`src/rtl/encrypt_pipe_shift_dc_multi.sv`:
```
// rtl/encrypt_pipe_shift_dc_multi.sv - multi-lane character classifier with rotating key schedule
// Output register plus skid register; in_ready is registered and drops only while the skid holds a beat.
module encrypt_pipe_shift_dc_multi #(
  parameter int LANES    = 1,
  parameter int DIGIT_EN = 0
) (
  input  logic                  clk,
  input  logic                  rst,
  input  logic                  in_valid,
  output logic                  in_ready,
  input  logic [8*LANES-1:0]    din,
  input  logic [7:0]            k1,
  input  logic [7:0]            k2,
  input  logic [7:0]            k3,
  input  logic [2:0]            rot_freq,
  input  logic                  shift_en,
  input  logic                  mode,
  input  logic                  sync_clr,
  output logic                  out_valid,
  input  logic                  out_ready,
  output logic [32*LANES-1:0]   out_data,
  output logic [2*LANES-1:0]    out_class,
  output logic [8*LANES-1:0]    out_key,
  output logic                  out_mode,
  output logic                  out_shift_en
);

  localparam int PW = 42*LANES + 2;
  localparam logic [3:0] LANES4 = 4'(LANES);

  logic [2:0]  p, p_base, p_eff, p_next;
  logic [1:0]  ki, ki_base, ki_next;
  logic [3:0]  rf4, sum_n;
  logic        acc, upd;

  logic [32*LANES-1:0] c_data;
  logic [2*LANES-1:0]  c_class;
  logic [8*LANES-1:0]  c_key;
  logic [PW-1:0]       in_pl, out_pl, skid_pl;
  logic                skid_v;

  assign acc   = in_valid & in_ready;
  assign upd   = acc & shift_en & (rot_freq != 3'd0);
  assign rf4   = {1'b0, rot_freq};
  assign in_pl = {mode, shift_en, c_key, c_class, c_data};
  assign {out_mode, out_shift_en, out_key, out_class, out_data} = out_pl;

  // A cleared schedule is visible to the beat accepted in the same cycle; a stale p past a
  // lowered rot_freq is clamped so the following character starts a new key.
  always_comb begin
    p_base  = sync_clr ? 3'd0 : p;
    ki_base = sync_clr ? 2'd0 : ki;
    p_eff   = (rot_freq != 3'd0 && p_base >= rot_freq) ? rot_freq - 3'd1 : p_base;
    sum_n   = {1'b0, p_eff} + LANES4;
    p_next  = 3'd0;
    ki_next = ki_base;
    if (rot_freq != 3'd0) begin
      p_next  = 3'(sum_n % rf4);
      ki_next = 2'((4'(ki_base) + sum_n / rf4) % 4'd3);
    end
  end

  always_comb begin
    logic [7:0] ch;
    logic [3:0] sum;
    logic [1:0] idx;
    c_data  = '0;
    c_class = '0;
    c_key   = '0;
    for (int i = 0; i < LANES; i++) begin
      ch  = din[8*i +: 8];
      c_data[32*i +: 32] = {24'b0, ch};
      c_class[2*i +: 2]  = 2'b00;
      if (shift_en && mode) begin
        if (ch >= 8'd65 && ch <= 8'd90) begin
          c_class[2*i +: 2]  = 2'b01;
          c_data[32*i +: 32] = 32'd1 << (ch - 8'd65);
        end else if (ch >= 8'd97 && ch <= 8'd122) begin
          c_class[2*i +: 2]  = 2'b10;
          c_data[32*i +: 32] = 32'd1 << (ch - 8'd97);
        end else if (DIGIT_EN != 0 && ch >= 8'd48 && ch <= 8'd57) begin
          c_class[2*i +: 2]  = 2'b11;
          c_data[32*i +: 32] = 32'd1 << (ch - 8'd48);
        end
      end
      sum = {1'b0, p_eff} + 4'(i);
      idx = 2'd0;
      if (rot_freq != 3'd0)
        idx = 2'((4'(ki_base) + sum / rf4) % 4'd3);
      case (idx)
        2'd0:    c_key[8*i +: 8] = k1;
        2'd1:    c_key[8*i +: 8] = k2;
        default: c_key[8*i +: 8] = k3;
      endcase
    end
  end

  always_ff @(posedge clk or posedge rst) begin
    if (rst) begin
      p         <= 3'd0;
      ki        <= 2'd0;
      out_valid <= 1'b0;
      skid_v    <= 1'b0;
      in_ready  <= 1'b0;
      out_pl    <= '0;
      skid_pl   <= '0;
    end else begin
      if (upd) begin
        p  <= p_next;
        ki <= ki_next;
      end else if (sync_clr) begin
        p  <= 3'd0;
        ki <= 2'd0;
      end

      if (skid_v) begin
        if (out_ready) begin
          out_pl   <= skid_pl;
          skid_v   <= 1'b0;
          in_ready <= 1'b1;
        end
      end else begin
        in_ready <= 1'b1;
        if (acc) begin
          if (!out_valid || out_ready) begin
            out_pl    <= in_pl;
            out_valid <= 1'b1;
          end else begin
            skid_pl  <= in_pl;
            skid_v   <= 1'b1;
            in_ready <= 1'b0;
          end
        end else if (out_ready) begin
          out_valid <= 1'b0;
        end
      end
    end
  end

endmodule

```
`config.mk`:
```
export PLATFORM = asap7
export DESIGN_NAME = encrypt_pipe_shift_dc_multi
export DESIGN_NICKNAME = d
export VERILOG_FILES = /design/src/rtl/encrypt_pipe_shift_dc_multi.sv
export SDC_FILE = /design/constraint.sdc
export NUM_CORES = 1
export LEC_CHECK = 0
export BUFFER_PORTS_ARGS = -buffer_cell BUFx2_ASAP7_75t_R
export CORE_MARGIN = 1
export CORE_UTILIZATION = 58
export CORNER = TC
export DETAILED_ROUTE_END_ITERATION = 7
export HOLD_SLACK_MARGIN = 3.0
export PLACE_DENSITY = 0.93
export SLEW_MARGIN = 20
export SYNTH_ARGS = -nofsm -noshare
export SYNTH_HDL_FRONTEND = slang
export SYNTH_SLANG_ARGS = --single-unit
```
`constraint.sdc`:
```
# times in ps, capacitances in fF
create_clock -name clk -period 305 [get_ports clk]
set_input_delay 30.5 -clock clk [delete_from_list [all_inputs] [get_ports clk]]
set_output_delay 30.5 -clock clk [all_outputs]
set_load 5 [all_outputs]
```
* Yosys cells after proc, flatten, opt, wreduce, memory -nomap -nowiden
Cells that the tools add are included.
** Operators by class
- Shift operators :: 2
- Reductions and logical operators :: 14
- Add/subtract/negate cells :: 6
- Equal/unequal tests :: 3
- Bitwise operators :: 5
- Mux-type cells :: 30
- Magnitude comparators :: 5
- Divide/modulo/power cells :: 5
** Operator list (number)
- 44-bit two-way mux :: 4
- 32-bit two-way mux :: 3
- 1-bit by 8-bit left shift with 32-bit output, first input constant :: 2
- 8-bit by 7-bit >= comparator with 1-bit output, second input constant :: 2
- 8-bit by 7-bit <= comparator with 1-bit output, second input constant :: 2
- 8-bit case mux with 2 select lines :: 1
- 8-bit by 7-bit subtractor with 8-bit output, second input constant :: 2
- 2-bit two-way mux :: 7
- 3-bit two-way mux :: 4
- 1-bit two-way mux :: 11
- 3-bit AND reduction :: 3
- 2-bit by 4-bit adder with 4-bit output :: 2
- 4-bit by 2-bit remainder unit with 4-bit output, second input constant :: 2
- 2-bit nonzero test :: 3
- 3-bit by 1-bit adder with 4-bit output, second input constant :: 1
- 3-bit by 3-bit divider with 4-bit output :: 1
- 4-bit by 3-bit divider with 4-bit output :: 1
- 1-bit logical AND :: 4
- 4-bit by 3-bit remainder unit with 4-bit output :: 1
- 1-bit bitwise AND :: 3
- 3-bit >= comparator :: 1
- 3-bit nonzero test :: 1
- 3-bit by 1-bit subtractor with 3-bit output, second input constant :: 1
- 2-bit by 1-bit equality test with 1-bit output, second input constant :: 1
- 6 further kinds :: 7
** Word-level totals
- Bits in registers :: 96
- Logic and storage cells :: 77
- Input port bits :: 42

* Depth between registers and ports, before layout
- Word-level depth :: 13
- Gate-level depth with buffers :: 9
- Gate-level depth less buffers :: 7

* Worst setup path before layout
Ideal clock, no wire load.
- Path type :: reg2reg
- Start :: reg in_ready
- End :: reg skid_pl[0]
- Data arrival time :: 276.2 ps
- Period minus slack after synthesis :: 297.1 ps
- Buffers on the path :: 1
- Stages on the path, launching flop included :: 8
- Setup slack :: 7.9 ps
- Required time :: 284.1 ps
- Cell sequence :: DFFASRHQNx1 INVx1 AND2x2 AND3x1 AND2x2 BUFx2 OA21x2 AO22x1
** On the way
- Cells in the longest elaborated chain, start to end :: 2
** Ends and longest elaborated chain
- start, declared :: RTL line 10 : output logic in_ready,
- start signal, assigned :: RTL line 104 : in_ready <= 1'b0;
- start signal, assigned :: RTL line 120 : in_ready <= 1'b1;
- start signal, assigned :: RTL line 123 : in_ready <= 1'b1;
- 1-bit bitwise AND :: RTL line 42 : assign acc = in_valid & in_ready;
- 3-bit AND reduction (no source line)
- end signal, assigned :: RTL line 129 : skid_pl <= in_pl;
- end, declared :: RTL line 39 : logic [PW-1:0] in_pl, out_pl, skid_pl;
Every way passes these cells.
A chain may end at the register's enable or synchronous reset.

* Final worst setup path
- Start :: reg p[2]
- End :: reg p[1]
** On the way
- Cells in the longest elaborated chain, start to end :: 8
** Ends and longest elaborated chain
- start, declared :: RTL line 31 : logic [2:0] p, p_base, p_eff, p_next;
- start signal, assigned :: RTL line 109 : p <= p_next;
- 3-bit two-way mux *
- 3-bit >= comparator :: RTL line 53 : p_eff = (rot_freq != 3'd0 && p_base >= rot_freq) ? rot_freq - 3'd1 : p_base;
- 1-bit logical AND :: RTL line 53
- 3-bit two-way mux * :: RTL line 53
- 3-bit by 1-bit adder with 4-bit output * :: RTL line 54 : sum_n = {1'b0, p_eff} + LANES4;
- 4-bit by 3-bit remainder unit with 4-bit output * :: RTL line 58 : p_next = 3'(sum_n % rf4);
- 3-bit two-way mux * :: RTL line 57 : if (rot_freq != 3'd0) begin
- 3-bit two-way mux * :: RTL line 108 : if (upd) begin
Mark *: on every way between the ends. The rest lies on a longest branch, timed or not.

==> metrics <==
status=complete, no violations; Setup crit start kind=flip-flop; die area=177 um2; Die Y-Extent=between 10 and 15 um; H-tree depth=3; global-route wire length before repair=2.61 mm; Post-Place Setup Slack=-9.59 ps; synth-to-layout area growth=20.2%; measured slew at the worst slew-check pin=roughly 170 ps; Seq cells post-synth=84; gpl congestion=about 0.62; Num CTS Buffers=9; share of cells above drive strength 1=0.340; crit-path cells=OA21x2 > OA211x2 > AO21x1 > OA211x2 > AO21x2 > OA211x2 > AO21x1; Synth cell types=33; CP Class=flip-flop to flip-flop; post-DP HPWL=around 1.2 mm; CTS max path bufs=2; R2R setup slack=between 3 and 4 ps; CP endpoint kind=flip-flop; Clock Latency Late Sink=between 60 and 70 ps; cell-internal power=between 0.6 and 0.7 mW; vias in the first global route=5,522; Finished Layout Cells=824; row count=between 40 and 50; clock share of power=0.152; cell mode on critical path=OA211x2; Comb pwr share=0.444; endpoints failing hold=0; Max VDD drop=between 7000 and 8000 uV; CP arrival=about 360 ps; Worst Hold Class=input pin to asynchronous set/reset pin; grt ovf=0; critical path's largest stage delay=between 70 and 80 ps; Net Sw Frac=0.410; CTS root buffer=BUFx4; io pins=88; Initial Utilization=0.595; Total Nets Final=780; WL/cell=1.96 um; slew margin rel.=0.463; top_reg_cell synth=DFFASRHQNx1; clk_skew=about 5.0 ps; Buf/Inv on CP=0; filler cell count=607; largest net degree at the start of global routing=85; Clock Sinks=84; placed insts=800; Ys Warns=1; Power Density=approximately 13,000 nW/um2; max-slew violation count=0; synthesized area per cell=around 0.14 um2; hold slack=roughly 7.9 ps; die extent in x=between 10 and 15 um; clock-pin slew on the worst setup and hold paths=~26 ps; GRT Overall Usage=0.111; Net Switching=about 0.47 mW; Post-synth ARST share=1.00; fin worst setup slack=approximately 3.9 ps; design area=between 80 and 90 um2; critical path required time=roughly 370 ps; Final Power=1.16 mW; reg2reg start=p[2]; part of the power in registers=0.404; Leak=60.6 nW; r2r endpoint=p[1]; Synth Cell Area=74.4 um2; # setup viols final=0; final setup TNS=0 ps; via count=~6k; CTS tree=done; Avg Vias per Cell=7.42; PortBufs=81; Fmax=around 3300 MHz; Post-Syn Instances=~550; antenna-violating nets left=0; drt first pass iters=3; Core Util, Final=0.715; R2R depth=7; post-layout min period=about 300 ps; DP Area=~87 um2; Core Region=125 um2; WL final=1.61 mm; Final Cycle Share=0.987; Remaining DRCs=0; share of the yosys chip area belonging to registers=0.428; CP max FO=5; RSZ-0062 raised after global routing=no; Critical-path top delay cell=DFFASRHQNx1; Antenna diodes=0; max_cap viols=0; crit-path leading delay family=compound AO/OA/AOI/OAI gates; Initial DRC Count=between 150 and 200
-- cell usage after synthesis (9+ instances only) --
library cell / n / share of area
OA21x2: 32 / 0.044
OA211x2: 37 / 0.058
NOR2x1: 24 / 0.028
BUFx2: 34 / 0.033
DFFASRHQNx1: 84 / 0.43
INVx1: 68 / 0.040
NAND2x1: 42 / 0.049
AO32x1: 9 / 0.014
AOI21x1: 21 / 0.033
OR2x2: 9 / 0.011
AND2x2: 16 / 0.019
AO221x1: 9 / 0.018
AO22x1: 16 / 0.028
AND3x1: 24 / 0.028
OR3x1: 16 / 0.019
AO21x1: 55 / 0.065
-- sequential cells by signal, summed over array words and instances (netlist names) --
| register | count |
|---|---|
| out_pl | 38 |
| skid_pl | 38 |
| p | 3 |
| ki | 2 |
| out_valid | 1 |
| in_ready | 1 |
| skid_v | 1 |
-- power by group through the flow --
stage               sequential, mW  combinational [mW]  clock (mW)
floorplan                    0.466               0.395           0
global placement             0.472               0.502           0
detailed placement           0.475               0.509           0
CTS                          0.466               0.512       0.177
global route                 0.471               0.534       0.187
finish                       0.467               0.513       0.176
-- layer usage --
metal,global-route usage,wire length (um),vias to the layer above
M1,-,-,2207
M2,0.248,512,3255
M3,0.231,829,573
M4,0.0262,194,83
M5,0.0410,77,0
M6,0,0,0
M7,0,0,-
-- tightest hold or removal path, stage by stage --
cell and delay (ps):
BUFx2 15, BUFx2 18, INVx2 7, BUFx6f 42
-- what timing repair did --
action                                 in CTS  in global routing
endpoints found under the hold margin       5                  4
resized for setup                           1                  0
pin swaps                                   0                  3
setup endpoints to repair                   1                  1
hold buffers                                6                  1
setup buffers                               0                  2
-- worst max path at each step --
stage	from	to	slack, ps	depth (start not counted)
finish	p[2]	p[1]	4	7
global placement	din[2]	out_pl[10]	-6	9
floorplan	in_ready	skid_pl[0]	8	7
global route	p[2]	p[1]	2	7
detailed placement	din[2]	out_pl[10]	-10	9
CTS	p[2]	p[1]	2	7
-- cells in the final DEF (no fill, tap or decap), types with 3 or more instances in the layout --
cell type / n
AO221x1: 9
BUFx2: 90
OAI21x1: 7
BUFx6f: 3
AND3x1: 24
AO22x1: 16
OR4x1: 5
NOR2x1: 24
OR3x1: 16
AND5x1: 4
DFFASRHQNx1: 84
OA21x2: 32
OR5x1: 6
AND2x2: 16
OR2x2: 9
XNOR2x2: 5
TIEHIx1: 84
NAND2x1: 42
INVx1: 67
OAI22x1: 3
BUFx3: 41
AOI21x1: 21
AND4x1: 5
AO32x1: 9
TIELOx1: 6
OA211x2: 37
BUFx4: 9
AO21x1: 54
-- final cells by class --
type | instances | area [um2] | area share
inverter | 68 | 2.99 | 0.0334
clock buffer | 11 | 1.06 | 0.0119
sequential | 84 | 31.8 | 0.356
multi-input combinational | 353 | 36.4 | 0.407
timing repair buffer | 132 | 10.4 | 0.117
tap | 82 | 2.39 | 0.0267
clock inverter | 4 | 0.321 | 0.00359
tie | 90 | 3.94 | 0.0440
-- cells by family (layout without fill, tap and decap cells) --
kind of cell | Yosys count | count (layout) | share of synthesized area
AO/OA/AOI/OAI | 194 | 194 | 0.287
flip-flops | 84 | 84 | 0.428
XOR/XNOR | 5 | 5 | 0.0108
other | 2 | 90 | 0.00118
buffers and inverters | 108 | 215 | 0.0812
AND/OR/NAND/NOR | 154 | 154 | 0.192
Power figures use the tool's default switching activity.
